`config.mk`:
```
export PLATFORM = ihp-sg13g2
export DESIGN_NAME = spi_reg_peripheral_flat
export DESIGN_NICKNAME = d
export VERILOG_FILES = /design/src/rtl/spi_reg_peripheral_if.sv /design/src/rtl/spi_reg_peripheral.sv /design/src/flat_wrapper.sv
export SDC_FILE = /design/constraint.sdc
export NUM_CORES = 1
export LEC_CHECK = 0
export BUFFER_PORTS_ARGS = -buffer_cell sg13g2_buf_2
export CORE_MARGIN = 24
export CORE_UTILIZATION = 59
export DETAILED_ROUTE_END_ITERATION = 12
export PLACE_DENSITY = 0.84
export SYNTH_ARGS = -nofsm -noshare
export SYNTH_HDL_FRONTEND = slang
export SYNTH_SLANG_ARGS = --single-unit
export TNS_END_PERCENT = 20
```
`constraint.sdc`:
```
create_clock -name clk -period 2.77 [get_ports clk]
set_input_delay 0.4155 -clock clk [delete_from_list [all_inputs] [get_ports clk]]
set_output_delay 0.4155 -clock clk [all_outputs]
set_load 0.01 [all_outputs]
```
`src/rtl/spi_reg_peripheral_if.sv`:
```
// SPI pin bundle between an SPI controller (master) and the register peripheral (slave).
// Write-only link: no CIPO line.
interface spi_reg_peripheral_if;
  logic sclk;
  logic copi;
  logic ncs;

  modport master (output sclk, output copi, output ncs);
  modport slave  (input  sclk, input  copi, input  ncs);
endinterface

```
`src/rtl/spi_reg_peripheral.sv`:
```
// SPI mode-0 write-only register peripheral: synchronises the SPI pins into clk,
// deserialises 16-bit frames and commits valid writes into a small register bank.
module spi_reg_peripheral #(
  parameter int unsigned SYNC_STAGES = 2,
  parameter int unsigned NUM_REGS    = 5
) (
  input  logic                 clk,
  input  logic                 rst,
  spi_reg_peripheral_if.slave  spi,
  output logic [7:0]           en_reg_out_7_0,
  output logic [7:0]           en_reg_out_15_8,
  output logic [7:0]           en_reg_pwm_7_0,
  output logic [7:0]           en_reg_pwm_15_8,
  output logic [7:0]           pwm_duty_cycle,
  output logic                 wr_strobe,
  output logic [6:0]           wr_addr
);

  localparam int unsigned FRAME_W = 16;
  localparam int unsigned ADDR_W  = 7;
  localparam int unsigned DATA_W  = 8;
  localparam int unsigned CNT_W   = 5;

  localparam logic [CNT_W-1:0] CNT_FULL = CNT_W'(FRAME_W);
  localparam logic [CNT_W-1:0] CNT_SAT  = CNT_W'(FRAME_W + 1);

  typedef enum logic [1:0] {
    IDLE   = 2'd0,
    SHIFT  = 2'd1,
    COMMIT = 2'd2
  } state_t;

  state_t                r_state;
  logic [SYNC_STAGES-1:0] r_sclk_sync;
  logic [SYNC_STAGES-1:0] r_copi_sync;
  logic [SYNC_STAGES-1:0] r_ncs_sync;
  logic                  r_sclk_d;
  logic                  r_ncs_d;
  logic [FRAME_W-1:0]    r_shift;
  logic [CNT_W-1:0]      r_cnt;

  logic                  w_sclk_s;
  logic                  w_copi_s;
  logic                  w_ncs_s;
  logic                  w_sclk_rise;
  logic                  w_ncs_rise;
  logic [ADDR_W-1:0]     w_addr;
  logic [DATA_W-1:0]     w_data;
  logic                  w_wr_ok;

  assign w_sclk_s    = r_sclk_sync[SYNC_STAGES-1];
  assign w_copi_s    = r_copi_sync[SYNC_STAGES-1];
  assign w_ncs_s     = r_ncs_sync[SYNC_STAGES-1];
  assign w_sclk_rise = w_sclk_s & ~r_sclk_d;
  assign w_ncs_rise  = w_ncs_s & ~r_ncs_d;
  assign w_addr      = r_shift[FRAME_W-2 -: ADDR_W];
  assign w_data      = r_shift[DATA_W-1:0];
  // Only an exact 16-bit write frame to an implemented address is committed.
  assign w_wr_ok     = (r_cnt == CNT_FULL) && r_shift[FRAME_W-1]
                       && (w_addr < ADDR_W'(NUM_REGS));

  // Pin synchronisers plus one delay stage for edge detection.
  always_ff @(posedge clk) begin
    if (rst) begin
      r_sclk_sync <= '0;
      r_copi_sync <= '0;
      r_ncs_sync  <= '0;
      r_sclk_d    <= 1'b0;
      r_ncs_d     <= 1'b0;
    end else begin
      r_sclk_sync <= {r_sclk_sync[SYNC_STAGES-2:0], spi.sclk};
      r_copi_sync <= {r_copi_sync[SYNC_STAGES-2:0], spi.copi};
      r_ncs_sync  <= {r_ncs_sync[SYNC_STAGES-2:0], spi.ncs};
      r_sclk_d    <= w_sclk_s;
      r_ncs_d     <= w_ncs_s;
    end
  end

  // Frame FSM and register bank.
  always_ff @(posedge clk) begin
    if (rst) begin
      r_state         <= IDLE;
      r_shift         <= '0;
      r_cnt           <= '0;
      en_reg_out_7_0  <= '0;
      en_reg_out_15_8 <= '0;
      en_reg_pwm_7_0  <= '0;
      en_reg_pwm_15_8 <= '0;
      pwm_duty_cycle  <= '0;
      wr_strobe       <= 1'b0;
      wr_addr         <= '0;
    end else begin
      wr_strobe <= 1'b0;
      case (r_state)
        IDLE: begin
          if (!w_ncs_s) begin
            r_shift <= '0;
            r_cnt   <= '0;
            r_state <= SHIFT;
          end
        end
        SHIFT: begin
          if (w_ncs_rise) begin
            r_state <= COMMIT;
          end else if (w_sclk_rise) begin
            r_shift <= {r_shift[FRAME_W-2:0], w_copi_s};
            if (r_cnt != CNT_SAT) begin
              r_cnt <= r_cnt + CNT_W'(1);
            end
          end
        end
        COMMIT: begin
          if (w_wr_ok) begin
            wr_strobe <= 1'b1;
            wr_addr   <= w_addr;
            case (w_addr)
              7'd0:    en_reg_out_7_0  <= w_data;
              7'd1:    en_reg_out_15_8 <= w_data;
              7'd2:    en_reg_pwm_7_0  <= w_data;
              7'd3:    en_reg_pwm_15_8 <= w_data;
              7'd4:    pwm_duty_cycle  <= w_data;
              default: ;
            endcase
          end
          r_state <= IDLE;
        end
        default: r_state <= IDLE;
      endcase
    end
  end

endmodule

```
`src/flat_wrapper.sv`:
```
// flat-port wrapper written by rule: the top's interface ports become plain ports
module spi_reg_peripheral_flat 
#(
  parameter int unsigned SYNC_STAGES = 2,
  parameter int unsigned NUM_REGS    = 5
)
  (clk, rst, en_reg_out_7_0, en_reg_out_15_8, en_reg_pwm_7_0, en_reg_pwm_15_8, pwm_duty_cycle, wr_strobe, wr_addr, spi_sclk, spi_copi, spi_ncs);
  spi_reg_peripheral_if spi_i ();
  input  logic clk;
  input  logic rst;
  output logic [7:0] en_reg_out_7_0;
  output logic [7:0] en_reg_out_15_8;
  output logic [7:0] en_reg_pwm_7_0;
  output logic [7:0] en_reg_pwm_15_8;
  output logic [7:0] pwm_duty_cycle;
  output logic wr_strobe;
  output logic [6:0] wr_addr;
  input wire logic [$bits(spi_i.sclk)-1:0] spi_sclk;
  input wire logic [$bits(spi_i.copi)-1:0] spi_copi;
  input wire logic [$bits(spi_i.ncs)-1:0] spi_ncs;
  assign spi_i.sclk = spi_sclk;
  assign spi_i.copi = spi_copi;
  assign spi_i.ncs = spi_ncs;
  spi_reg_peripheral #(.SYNC_STAGES(SYNC_STAGES), .NUM_REGS(NUM_REGS)) u_core (.clk(clk), .rst(rst), .spi(spi_i), .en_reg_out_7_0(en_reg_out_7_0), .en_reg_out_15_8(en_reg_out_15_8), .en_reg_pwm_7_0(en_reg_pwm_7_0), .en_reg_pwm_15_8(en_reg_pwm_15_8), .pwm_duty_cycle(pwm_duty_cycle), .wr_strobe(wr_strobe), .wr_addr(wr_addr));
endmodule
```
`ihp-sg13g2_excerpts/config.mk`:
```
# Some lines of ihp-sg13g2/config.mk
# A value set with ?= is a default, which the design's own settings replace.
export DONT_USE_CELLS += \
sg13g2_lgcp_1 \
sg13g2_sighold \
sg13g2_slgcp_1 \
sg13g2_dfrbp_2
export IO_PLACER_V ?= Metal2
export IO_PLACER_H ?= Metal3
export MIN_ROUTING_LAYER    ?= Metal2
export MAX_ROUTING_LAYER    ?= Metal5
```
`ihp-sg13g2_excerpts/tech.lef`:
```
# Some lines of ihp-sg13g2/lef/sg13g2_tech.lef
LAYER Metal2
  TYPE ROUTING ;
  DIRECTION VERTICAL ;
  PITCH 0.48 ;
  WIDTH 0.20 ;
END Metal2
LAYER Metal3
  TYPE ROUTING ;
  DIRECTION HORIZONTAL ;
  PITCH 0.42 ;
  WIDTH 0.20 ;
END Metal3
LAYER Metal4
  TYPE ROUTING ;
  DIRECTION VERTICAL ;
  PITCH 0.48 ;
  WIDTH 0.20 ;
END Metal4
LAYER Metal5
  TYPE ROUTING ;
  DIRECTION HORIZONTAL ;
  PITCH 0.42 ;
  WIDTH 0.20 ;
END Metal5
# Some lines of ihp-sg13g2/lef/sg13g2_stdcell.lef
SITE CoreSite
  CLASS CORE ;
  SIZE 0.48 BY 3.78 ;
END CoreSite
```
`ihp-sg13g2_excerpts/setRC.tcl`:
```
# Some lines of ihp-sg13g2/setRC.tcl
# Resistance in kohm and capacitance in pF, per um of wire. Final timing uses extracted values instead.
set_layer_rc -layer Metal2 -resistance 2.53519E-03 -capacitance 1.69121E-04
set_layer_rc -layer Metal3 -resistance 1.54329E-03 -capacitance 1.82832E-04
set_layer_rc -layer Metal4 -resistance 6.31424E-04 -capacitance 1.66454E-04
set_layer_rc -layer Metal5 -resistance 6.84051E-04 -capacitance 8.57431E-05
set_wire_rc -signal -resistance 2.07259E-03 -capacitance 1.73072E-04
set_wire_rc -clock -resistance 2.48603E-03 -capacitance 1.44812E-04
```
`ihp-sg13g2_excerpts/cells.lib`:
```
/* Excerpt of the cell library that the flow read, with its values unchanged. It holds, for a
   selection of cell families, the type with the most total area after synthesis of run 1. Some
   cells of the worst setup path after synthesis of run 1 are included. Delay tables are given for
   some arcs of that path, cut to the rows and columns near its slews and loads. Where several
   tables fit an arc's edges, the slowest sets its delay; tables that set no delay on this path are
   left out. The other tables are samples, cut to their first index points. Everything else is left
   out. */
/* ihp-sg13g2/lib/sg13g2_stdcell_typ_1p20V_25C.lib */
library (sg13g2_stdcell_typ_1p20V_25C) {
  delay_model : table_lookup;
  capacitive_load_unit (1,pf);
  leakage_power_unit : "1pW";
  time_unit : "1ns";
  voltage_unit : "1V";
  nom_temperature : 25;
  nom_voltage : 1.2;
  operating_conditions (sg13g2_stdcell_typ_1p20V_25C) {
    process : 1;
    temperature : 25;
    voltage : 1.2;
  }
  power_lut_template (POWER_7x7ds1) {
    variable_1 : input_transition_time;
    variable_2 : total_output_net_capacitance;
  }
  lu_table_template (TIMING_DELAY_7x7ds1) {
    variable_1 : input_net_transition;
    variable_2 : total_output_net_capacitance;
  }
  power_lut_template (passive_POWER_7x1ds1) {
    variable_1 : input_transition_time;
  }
  cell (sg13g2_a21oi_1) {
    area : 9.072;
    cell_leakage_power : 114.477;
    pin (Y) {
      direction : "output";
      function : "!((A1*A2)+B1)";
      max_capacitance : 0.3;
    }
    pin (A1) {
      direction : "input";
      capacitance : 0.00301392;
    }
    pin (A2) {
      direction : "input";
      capacitance : 0.00304949;
    }
    pin (B1) {
      direction : "input";
      capacitance : 0.00287829;
    }
  }
  cell (sg13g2_and4_1) {
    area : 14.5152;
    pin (X) {
      direction : "output";
      function : "(A*B*C*D)";
      max_capacitance : 0.3;
      timing () {
        related_pin : "C";
        timing_sense : positive_unate;
        timing_type : combinational;
        cell_rise (TIMING_DELAY_7x7ds1) {
          index_1 ("0.0966, 0.174, 0.3294, 0.6408");
          index_2 ("0.001, 0.0234");
          values ( \
            "0.163985, 0.247489", \
            "0.185561, 0.270213", \
            "0.219531, 0.307341", \
            "0.270197, 0.363509" \
          );
        }
      }
    }
    pin (A) {
      direction : "input";
      capacitance : 0.00236977;
    }
    pin (B) {
      direction : "input";
      capacitance : 0.00249579;
    }
    pin (C) {
      direction : "input";
      capacitance : 0.00249119;
    }
    pin (D) {
      direction : "input";
      capacitance : 0.00249915;
    }
  }
  cell (sg13g2_buf_8) {
    area : 23.5872;
    pin (X) {
      direction : "output";
      function : "A";
      max_capacitance : 2.4;
      timing () {
        related_pin : "A";
        timing_sense : positive_unate;
        timing_type : combinational;
        cell_rise (TIMING_DELAY_7x7ds1) {
          index_1 ("0.0186, 0.0966, 0.174");
          index_2 ("0.001, 0.1872");
          values ( \
            "0.0558704, 0.128711", \
            "0.0936785, 0.167695", \
            "0.118276, 0.194256" \
          );
        }
      }
    }
    pin (A) {
      direction : "input";
      capacitance : 0.00856578;
    }
  }
  cell (sg13g2_dfrbpq_1) {
    area : 48.9888;
    cell_leakage_power : 510.516;
    pin (Q) {
      direction : "output";
      function : "IQ";
      max_capacitance : 0.3;
      timing () {
        related_pin : "CLK";
        timing_sense : non_unate;
        timing_type : rising_edge;
        cell_fall (TIMING_DELAY_7x7ds1) {
          index_1 ("0.0186, 0.0966");
          index_2 ("0.001, 0.0234");
          values ( \
            "0.154285, 0.209118", \
            "0.191894, 0.246853" \
          );
        }
      }
    }
    pin (CLK) {
      direction : "input";
      capacitance : 0.00276968;
      internal_power () {
        rise_power (passive_POWER_7x1ds1) {
          index_1 ("0.0186, 0.0966");
          values ( \
            "0.0110468, 0.0106605" \
          );
        }
      }
    }
    pin (D) {
      direction : "input";
      capacitance : 0.00141962;
    }
    pin (RESET_B) {
      direction : "input";
      capacitance : 0.00508666;
    }
    ff (IQ,IQN) {
      clear : "RESET_B'";
      clocked_on : "CLK";
      next_state : "D";
    }
  }
  cell (sg13g2_mux2_1) {
    area : 18.144;
    cell_leakage_power : 246.339;
    pin (X) {
      direction : "output";
      function : "(!S*A0)+(S*A1)";
      max_capacitance : 0.3;
      timing () {
        related_pin : "S";
        timing_sense : negative_unate;
        timing_type : combinational;
        when : "(A0 * !A1)";
        cell_fall (TIMING_DELAY_7x7ds1) {
          index_1 ("0.0186, 0.0966");
          index_2 ("0.001, 0.0234, 0.039");
          values ( \
            "0.138607, 0.204684, 0.240811", \
            "0.171992, 0.237997, 0.274246" \
          );
        }
      }
      internal_power () {
        related_pin : "S";
        rise_power (POWER_7x7ds1) {
          index_1 ("0.0186, 0.0966, 0.174");
          index_2 ("0.001, 0.0234, 0.039");
          values ( \
            "0.00907677, 0.00945737, 0.00948487", \
            "0.00898543, 0.00934673, 0.00940513", \
            "0.00895423, 0.00924473, 0.00930633" \
          );
        }
      }
    }
    pin (A0) {
      direction : "input";
      capacitance : 0.00278055;
    }
    pin (A1) {
      direction : "input";
      capacitance : 0.00288461;
    }
    pin (S) {
      direction : "input";
      capacitance : 0.00505031;
    }
  }
  cell (sg13g2_nand2b_2) {
    area : 14.5152;
    pin (Y) {
      direction : "output";
      function : "!(!A_N*B)";
      max_capacitance : 0.6;
      timing () {
        related_pin : "A_N";
        timing_sense : positive_unate;
        timing_type : combinational;
        cell_fall (TIMING_DELAY_7x7ds1) {
          index_1 ("0.0186, 0.0966, 0.174");
          index_2 ("0.001, 0.0468");
          values ( \
            "0.0842136, 0.188233", \
            "0.122387, 0.226631", \
            "0.148539, 0.254066" \
          );
        }
      }
    }
    pin (A_N) {
      direction : "input";
      capacitance : 0.00219968;
    }
    pin (B) {
      direction : "input";
      capacitance : 0.00561566;
    }
  }
  cell (sg13g2_nor2b_1) {
    area : 9.072;
    cell_leakage_power : 130.258;
    pin (Y) {
      direction : "output";
      function : "!(A+!B_N)";
      max_capacitance : 0.3;
    }
    pin (A) {
      direction : "input";
      capacitance : 0.00292348;
    }
    pin (B_N) {
      direction : "input";
      capacitance : 0.00226593;
    }
  }
}
```
[Word level (Yosys, flattened, before mapping)]
Index checks and enable logic that the tools add are counted.
Operators by class
  $add $sub $neg: 1
  order comparisons: 1
  eq/ne operators: 13
  muxes and demuxes: 13
  bitwise logic cells: 5
  reduce and logical (&&, ||, !) cells: 15
Operators with widths (count)
  2-to-1 mux 16 bit: 3
  case mux 16 bit (2 select lines): 1
  2-to-1 mux 5 bit: 4
  AND reduction 3 bit: 5
  == test 7 x 2 -> 1 bit, second input constant: 2
  case mux 5 bit (2 select lines): 1
  == test 7 x 1 -> 1 bit, second input constant: 1
  == test 7 x 3 -> 1 bit, second input constant: 1
  logical NOT 7 bit: 1
  < comparator 7 x 3 -> 1 bit, second input constant: 1
  inequality test 2 x 1 -> 1 bit, second input constant: 3
  adder 5 x 1 -> 5 bit, second input constant: 1
  == test 5 bit, second input constant: 1
  inequality test 5 bit, second input constant: 1
  AND reduction 5 bit: 1
  2-to-1 mux 2 bit: 2
  inequality test 2 bit, second input constant: 2
  case mux 2 bit (2 select lines): 1
  AND reduction 2 bit: 2
  AND reduction 4 bit: 1
  NOT 1 bit: 3
  bitwise AND 1 bit: 2
  == test 2 x 1 -> 1 bit, second input constant: 1
  == test 2 bit, second input constant: 1
  other kinds (5): 6
Storage, ports and cells
  bits in registers: 79
  output and inout port bits: 48
  logic and storage cells: 63

[Longest topological paths before layout]
Gate-level depths: netlist of run 1.
  depth after elaboration: 5
  mapped depth: 6

[Worst setup path after synthesis of run 1]
OpenSTA, ideal clock, no wires.
  path type: reg-to-reg
  start point: reg u_core.r_state[0]
  end point: reg u_core.en_reg_pwm_15_8[4]
  library setup time: 0.122 ns
  arrival: 1.020 ns
  required time: 2.648 ns
  slack: 1.628 ns
  stages on the path, launching flop included: 6
  path buffers: 1
  clock period less this slack: 1.142 ns
  path through: dfrbpq_1 > nand2b_2 > nor4_2 > and4_1 > buf_8 > mux2_1
On the way
  cells in the longest elaborated chain, start to end: 2
RTL lines
  from (decl): line spi_reg_peripheral.sv:33  | state_t r_state;
  from (signal assigned): line spi_reg_peripheral.sv:82  | r_state <= IDLE;
  from (signal assigned): line spi_reg_peripheral.sv:99  | r_state <= SHIFT;
  from (signal assigned): line spi_reg_peripheral.sv:104  | r_state <= COMMIT;
  == test 2 bit: line spi_reg_peripheral.sv:94  | case (r_state)
  AND reduction 3 bit (no line)
  to (signal assigned): line spi_reg_peripheral.sv:120  | 7'd3: en_reg_pwm_15_8 <= w_data;
  to (decl): line spi_reg_peripheral.sv:13  | output logic [7:0] en_reg_pwm_15_8,
Every way passes these cells.
A chain may end at the register's enable or synchronous reset.

[Worst setup path in the final report of run 1]
  start point: reg u_core.r_state[0]
  end point: reg u_core.en_reg_out_15_8[3]
On the way
  cells in the longest elaborated chain, start to end: 2
RTL lines
  == test 2 bit: line spi_reg_peripheral.sv:94
  AND reduction 3 bit (no line)
  to (signal assigned): line spi_reg_peripheral.sv:118  | 7'd1: en_reg_out_15_8 <= w_data;
  to (decl): line spi_reg_peripheral.sv:11  | output logic [7:0] en_reg_out_15_8,
Every way passes these cells.

[Cells and area after synthesis of run 1, for the excerpt's cell types]
Cells by type
  dfrbpq_1: count 79, area of all instances 3870.1 sq um
  mux2_1: count 40, area of all instances 725.8 sq um
  nor2b_1: count 58, area of all instances 526.2 sq um
  a21oi_1: count 22, area of all instances 199.6 sq um
  nand2b_2: count 2, area of all instances 29.0 sq um
  buf_8: count 1, area of all instances 23.6 sq um
  and4_1: count 1, area of all instances 14.5 sq um
  types not in the excerpt (22): count 121, area of all instances 1117.7 sq um
  total: count 324, area of all instances 6506.4 sq um

[Slew, load and delay along the worst setup path after synthesis of run 1]
OpenSTA, ideal clock, no wires.
Launch
  path type: reg-to-reg
  launch clock arrival: 0.0000 ns
Arc by arc
  dfrbpq_1: timing arc CLK->Q, edge in and out rise->fall, input slew 0.0000 ns, output load 0.0187 pF, cell delay 0.1886 ns
  nand2b_2: timing arc A_N->Y, edge in and out fall->fall, input slew 0.0652 ns, output load 0.0081 pF, cell delay 0.1231 ns
  nor4_2: timing arc C->Y, edge in and out fall->rise, input slew 0.0418 ns, output load 0.0236 pF, cell delay 0.2347 ns
  and4_1: timing arc C->X, edge in and out rise->rise, input slew 0.2565 ns, output load 0.0087 pF, cell delay 0.2333 ns
  buf_8: timing arc A->X, edge in and out rise->rise, input slew 0.0637 ns, output load 0.0408 pF, cell delay 0.0934 ns
  mux2_1: timing arc S->X, edge in and out rise->fall, input slew 0.0354 ns, output load 0.0014 pF, cell delay 0.1471 ns
End of the path
  arrival: 1.0202 ns
  required time: 2.6480 ns
  slack: 1.6278 ns

==> flow_summary.ini, run 1 <==
[synthesis]
synth_seq_area_share_pct = 59.5
mappedNetlistArea_um2 = 6510
synth.yosys.warnings = 1
synth.avg_cell_area_um2 = 20.1
synth_area_leaders = sg13g2_dfrbpq_1 (59%), sg13g2_mux2_1 (11%), sg13g2_nor2b_1 (8.1%)
post-synth-top-area-cell = sg13g2_dfrbpq_1
postSynthCellCount = 324
synth.ff_latch_count = 79
yosys.area.top_type_share_pct = 59.5
post_synth_num_cell_types = 29

[place]
place_area_um2 = 7490
post-place-ws_ps = 1080
gp_congestion = 0.518
place.detailed.instances = 453
place_hpwl_um = 8690
buffer_ports.inserted = 52

[power]
power.ir.vdd_worst_v = 0.00379
p_sw_mw = 0.327
p_sw_share_pct = 14.0
seq_power_share_pct = 66.6
share_clk_of_total_power_pct = 30.7
power.density_nw_per_um2 = 296
fin_total_pwr_mw = 2.33
total_leakage_power_nw = 221
share_comb_of_total_power_pct = 2.7
p_int_mw = 2.01

[detailed_routing]
drt_wl_cell_um = 24.1
avgViaCountPerCell = 5.50
detail_route.wirelength_um = 11400
drc = 0
drt-initial-drc-count = 162
drtAntennaViolNets = 0
detailroute.via_count = 2590
number_of_optimization_iterations_in_the_first_detailed_route_pass = 4

[cts]
insertion_delay_ps = 330
cts_root_buffer = sg13g2_buf_4
clkSlewWorstSetupHoldPaths_ps = 30
cts.sinks = 79
cts_tree = done
post_cts.resized_instances = 0
htree_num_levels = 4
cts-hold-fix-buffers = 0
tritoncts.num_buffers = 17
max-clock-path-buffers = 2
post-cts-setup-buffer-count = 0

[cells_and_area]
drive_gt1_share_pct = 15.3
fin_area_um2 = 7880
mostFrequentLayoutCells = sg13g2_dfrbpq_1 (79), sg13g2_tiehi (79), sg13g2_nor2b_1 (58)
layout-area-overhead-vs-synth_pct = 21.2
layout.cells.non_filler = 471
layout.nets = 477
antenna_cells = 0

[critical_path]
r2r_cells = 4
data_arrival_time_of_the_critical_path_ps = 1920
classification_of_the_worst_setup_path = register to register
critical_path_peak_fanout = 8
start_kind = register
critPathRequiredTime_ps = 2980
critical_path.endpoint_type = register

[sta]
timing_hold_violations_final = 0
tightest_slew_ps = 672
layout_setup_ws_ps = 1060
clock-skew-final_ps = 2.82
worst_slew_margin_pct = 73.2
slew_violations = 0
pins_over_their_fanout_limit = 1
rsz0062_at_grt = false
timing.final.crit_share_pct = 61.7
setup-tns-final_ps = 0
final_period_minus_worst_setup_slack_ps = 1710
timing.final.setup_violations = 0
clock.fmax_mhz = 585

[global_routing]
grt_antenna_before_repair = 0
grt_first_pass_wirelength_um = 17900
globalRoute.busiestLayer = Metal2
grt_use_metal3_pct = 9.95
grt.overflow.total = 0
via_count_of_the_first_global_routing_pass = 2636
metal2_usage_pct = 18.3
grt_util_metal4_pct = 0
grt_start_max_net_pins = 17
track_usage_pct = 6.82

[die]
starting_density_of_the_core_pct = 60.9
core_area_um2 = 10700
tapCellCount = 0
num_rows = 27
boundaryPins = 53
dieArea_um2 = 23400
die_h_um = 153
floorplan.die.width_um = 153

[flow_run]
maxCapViolations = 0

[min_path]
hold_path_depth = 2
hold_path.class = input pin to register

[run_status]
violated_checks = fanout limit
run_status = complete, but fails checks
sequential cells by signal (all words and copies together) (netlist names):
| name | flops |
|---|---|
| u_core.en_reg_pwm_15_8 | 8 |
| u_core.r_sclk_sync | 2 |
| u_core.r_cnt | 5 |
| u_core.r_ncs_sync | 2 |
| u_core.r_ncs_d | 1 |
| u_core.r_sclk_d | 1 |
| u_core.r_copi_sync | 2 |
| u_core.wr_addr | 7 |
| u_core.pwm_duty_cycle | 8 |
| u_core.wr_strobe | 1 |
| u_core.en_reg_out_7_0 | 8 |
| u_core.en_reg_pwm_7_0 | 8 |
| u_core.r_state | 2 |
| u_core.en_reg_out_15_8 | 8 |
| u_core.r_shift | 16 |
cell usage after synthesis, drive strengths merged:
cell / instances
nand2: 6
and2: 1
nor4: 3
a21oi: 22
nand4: 5
and3: 3
tiehi: 1
or3: 2
nor2b: 58
buf: 21
a221oi: 4
nor3: 7
dfrbpq: 79
nand2b: 19
inv: 13
o21ai: 4
or2: 1
or4: 1
nand3: 21
a21o: 5
and4: 1
nand3b: 1
mux2: 40
nor2: 6
final timing paths:
check             slack (ps)                                      to                        startpoint
hold / removal           240        u_core.r_copi_sync[0]$_SDFF_PP0_                          spi_copi
setup reg to reg        1060  u_core.en_reg_out_15_8[3]$_SDFFE_PP0P_    u_core.r_state[0]$_SDFFE_PP0P_
setup / recovery        1060  u_core.en_reg_out_15_8[3]$_SDFFE_PP0P_    u_core.r_state[0]$_SDFFE_PP0P_
hold reg to reg          260        u_core.r_copi_sync[1]$_SDFF_PP0_  u_core.r_copi_sync[0]$_SDFF_PP0_
through the flow:
stage,util [%],hold slack (ps)
4_1_cts,73.8,221
2_1_floorplan,-,231
3_5_place_dp,70.1,257
5_1_grt,73.8,207
6_report,73.8,236
3_3_place_gp,70.1,244
layout make-up:
| type | count | area (µm²) |
|---|---|---|
| Sequential cell | 79 | 3870 |
| Fill cell | 459 | 2800 |
| Multi-Input combinational cell | 210 | 2360 |
| Timing Repair Buffer | 72 | 617 |
| Tie cell | 79 | 573 |
| Clock buffer | 17 | 392 |
| Inverter | 13 | 70.8 |
| Clock inverter | 1 | 5.44 |
per-layer routing:
layer / vias up / part of all wire [%] / wire length [µm]
Metal1: 1384 / - / -
Metal3: 50 / 41 / 4710
Metal2: 1156 / 56 / 6410
Metal4: 0 / 2.2 / 249
Metal5: - / 0 / 0
cells by family after synthesis:
| logic type | share of synthesized area, % |
|---|---|
| AO/OA/AOI/OAI | 5.49 |
| buffers and inverters | 4.21 |
| flip-flops | 59.5 |
| multiplexers | 11.2 |
| other | 0.112 |
| AND/OR/NAND/NOR | 19.5 |
critical path: stages, from the launching register on:
cell and delay (ps):
sg13g2_dfrbpq_1 220, sg13g2_nand2b_2 140, sg13g2_nor4_2 310, sg13g2_nand4_1 660, sg13g2_mux2_1 260
power groups by stage:
stage | logic (mW) | clock network (mW) | registers [mW]
2_1_floorplan | 0.0478 | 0 | 1.57
3_3_place_gp | 0.0581 | 0 | 1.57
3_5_place_dp | 0.0596 | 0 | 1.57
4_1_cts | 0.0600 | 0.730 | 1.55
5_1_grt | 0.0703 | 0.776 | 1.55
6_report | 0.0629 | 0.717 | 1.55
Power figures use the tool's default switching activity.
==> run 2: changes to the inputs <==
--- a/config.mk
+++ b/config.mk
@@ -7,9 +7,9 @@
 export LEC_CHECK = 0
 export BUFFER_PORTS_ARGS = -buffer_cell sg13g2_buf_2
 export CORE_MARGIN = 24
-export CORE_UTILIZATION = 59
+export CORE_UTILIZATION = 57
 export DETAILED_ROUTE_END_ITERATION = 12
-export PLACE_DENSITY = 0.84
+export PLACE_DENSITY = 0.82
 export SYNTH_ARGS = -nofsm -noshare
 export SYNTH_HDL_FRONTEND = slang
 export SYNTH_SLANG_ARGS = --single-unit
==> constraint.sdc (replaced) <==
create_clock -name clk -period 1.6 [get_ports clk]
set_input_delay 0.24 -clock clk [delete_from_list [all_inputs] [get_ports clk]]
set_output_delay 0.24 -clock clk [all_outputs]
set_load 0.01 [all_outputs]
==> run 2 against run 1 <==
Against the previous run: the run still ends with fanout limit unresolved; combinational power up 75%; via count up 0.27%; clock skew up 1.6 ps; first-iteration DRC count down 17%; critical path type unchanged.
==> flow_summary.ini, run 2 (synthesis gave the netlist of run 1 again) <==
[sta]
tightest_slew_ps = 332
pins_over_their_fanout_limit = 1
clock.fmax_mhz = 722
timing_hold_violations_final = 0
slew_violations = 0
timing.final.crit_share_pct = 86.5
rsz0062_at_grt = false
worst_slew_margin_pct = 86.8
clock-skew-final_ps = 4.46
setup-tns-final_ps = 0
timing.final.setup_violations = 0
final_period_minus_worst_setup_slack_ps = 1380

[cells_and_area]
drive_gt1_share_pct = 15.7
fin_area_um2 = 7950
antenna_cells = 0
mostFrequentLayoutCells = sg13g2_dfrbpq_1 (79), sg13g2_tiehi (79), sg13g2_nor2b_1 (58)
layout.cells.non_filler = 478
largest-register = u_core.r_shift
fillers = 473
layout-area-overhead-vs-synth_pct = 22.1
largest_register_ff_count = 16
finalCoreUtilization_pct = 73.1
layout.nets = 484

[die]
dieArea_um2 = 24000
die_h_um = 155
boundaryPins = 53
floorplan.die.width_um = 155
tapCellCount = 0
starting_density_of_the_core_pct = 59.8
core_area_um2 = 10900
num_rows = 27

[cts]
htree_num_levels = 4
clkSlewWorstSetupHoldPaths_ps = 30
tritoncts.num_buffers = 17
post-cts-setup-buffer-count = 0
cts_root_buffer = sg13g2_buf_4
cts.sinks = 79
max-clock-path-buffers = 2
cts-hold-fix-buffers = 0
cts_tree = done
post_cts.resized_instances = 0
insertion_delay_ps = 340

[place]
gp_congestion = 0.531
place.detailed.instances = 460
place_area_um2 = 7550
place_hpwl_um = 8560
buffer_ports.inserted = 52

[min_path]
hold_path.class = input pin to register
worst_hold_startpoint = spi_sclk

[global_routing]
grt.overflow.total = 0
grt_first_pass_wirelength_um = 18000
track_usage_pct = 6.86
grt_start_max_net_pins = 17
via_count_of_the_first_global_routing_pass = 2673
grt_antenna_before_repair = 0

[critical_path]
crit_path_top_delay_cell = sg13g2_a221oi_1
critPathRequiredTime_ps = 1810
data_arrival_time_of_the_critical_path_ps = 1590
timing.critical_path.from = u_core.r_state[0]$_SDFFE_PP0P_
slowest_delay_ps = 330
critical_path.endpoint_type = register
timing.critical_path.max_delay_family = compound AO/OA/AOI/OAI gates
worstReg2RegStart = u_core.r_state[0]$_SDFFE_PP0P_
critical_path_peak_fanout = 7
classification_of_the_worst_setup_path = register to register
critical_path.cell_chain = nand2_1 -> a221oi_1 -> buf_2 -> buf_1 -> nand3_1 -> a21oi_1
start_kind = register
critical_path.n_buffers_inverters = 2

[detailed_routing]
detailroute.via_count = 2597
drc = 0
drt_wl_cell_um = 23.6
drt-initial-drc-count = 135
avgViaCountPerCell = 5.43
number_of_optimization_iterations_in_the_first_detailed_route_pass = 4
detail_route.wirelength_um = 11300
drtAntennaViolNets = 0

[power]
power.density_nw_per_um2 = 510
fin_total_pwr_mw = 4.05
total_leakage_power_nw = 231
power.ir.vdd_worst_v = 0.00675

[run_status]
violated_checks = fanout limit
run_status = complete, but fails checks

[flow_run]
maxCapViolations = 0
## run 2: cell count changes in the layout (fill, tap and decap cells not counted), sizes merged
| cell | delta |
|---|---|
| buf | +7 |
## run 2: path summary, 6_finish.rpt
path	endpoint	slack, ps	cells past startpoint
worst min register to register	u_core.r_ncs_sync[1]$_SDFF_PP0_	260	1
worst min-delay path	u_core.r_sclk_sync[0]$_SDFF_PP0_	50	2
worst max register to register	u_core.r_shift[9]$_SDFFE_PP0P_	220	6
worst max-delay path	u_core.r_shift[9]$_SDFFE_PP0P_	220	6
## run 2: power breakdown
part | total, mW | internal (mW) | switching [mW]
Combinational | 0.110 | 0.0390 | 0.0714
Sequential | 2.69 | 2.68 | 0.00656
Clock | 1.25 | 0.755 | 0.496
## run 2: area by class of cell
| cell class | instances | area, µm² | share of cell area (%) |
|---|---|---|---|
| Clock buffer | 17 | 392 | 4.93 |
| Clock inverter | 1 | 5.44 | 0.0685 |
| Tie cell | 79 | 573 | 7.22 |
| Sequential cell | 79 | 3870 | 48.7 |
| Multi-Input combinational cell | 210 | 2360 | 29.6 |
| Timing Repair Buffer | 79 | 679 | 8.54 |
| Inverter | 13 | 70.8 | 0.891 |
## run 2: per-stage QoR
step / worst slack [ps] / hold WS, ps
final: 216 / 53.7
after global routing: 137 / 27.5
after CTS: 262 / 44.8
after detailed placement: 271 / 248
after global placement: 317 / 245
after floorplan: 458 / 231
## run 2: per-layer routing
metal   vias up  global-route usage, %  wire length, µm
Metal5        -                      0                0
Metal1     1403                      -                -
Metal3       51                   10.2             4780
Metal4        0                 0.0571              262
Metal2     1143                   18.1             6230
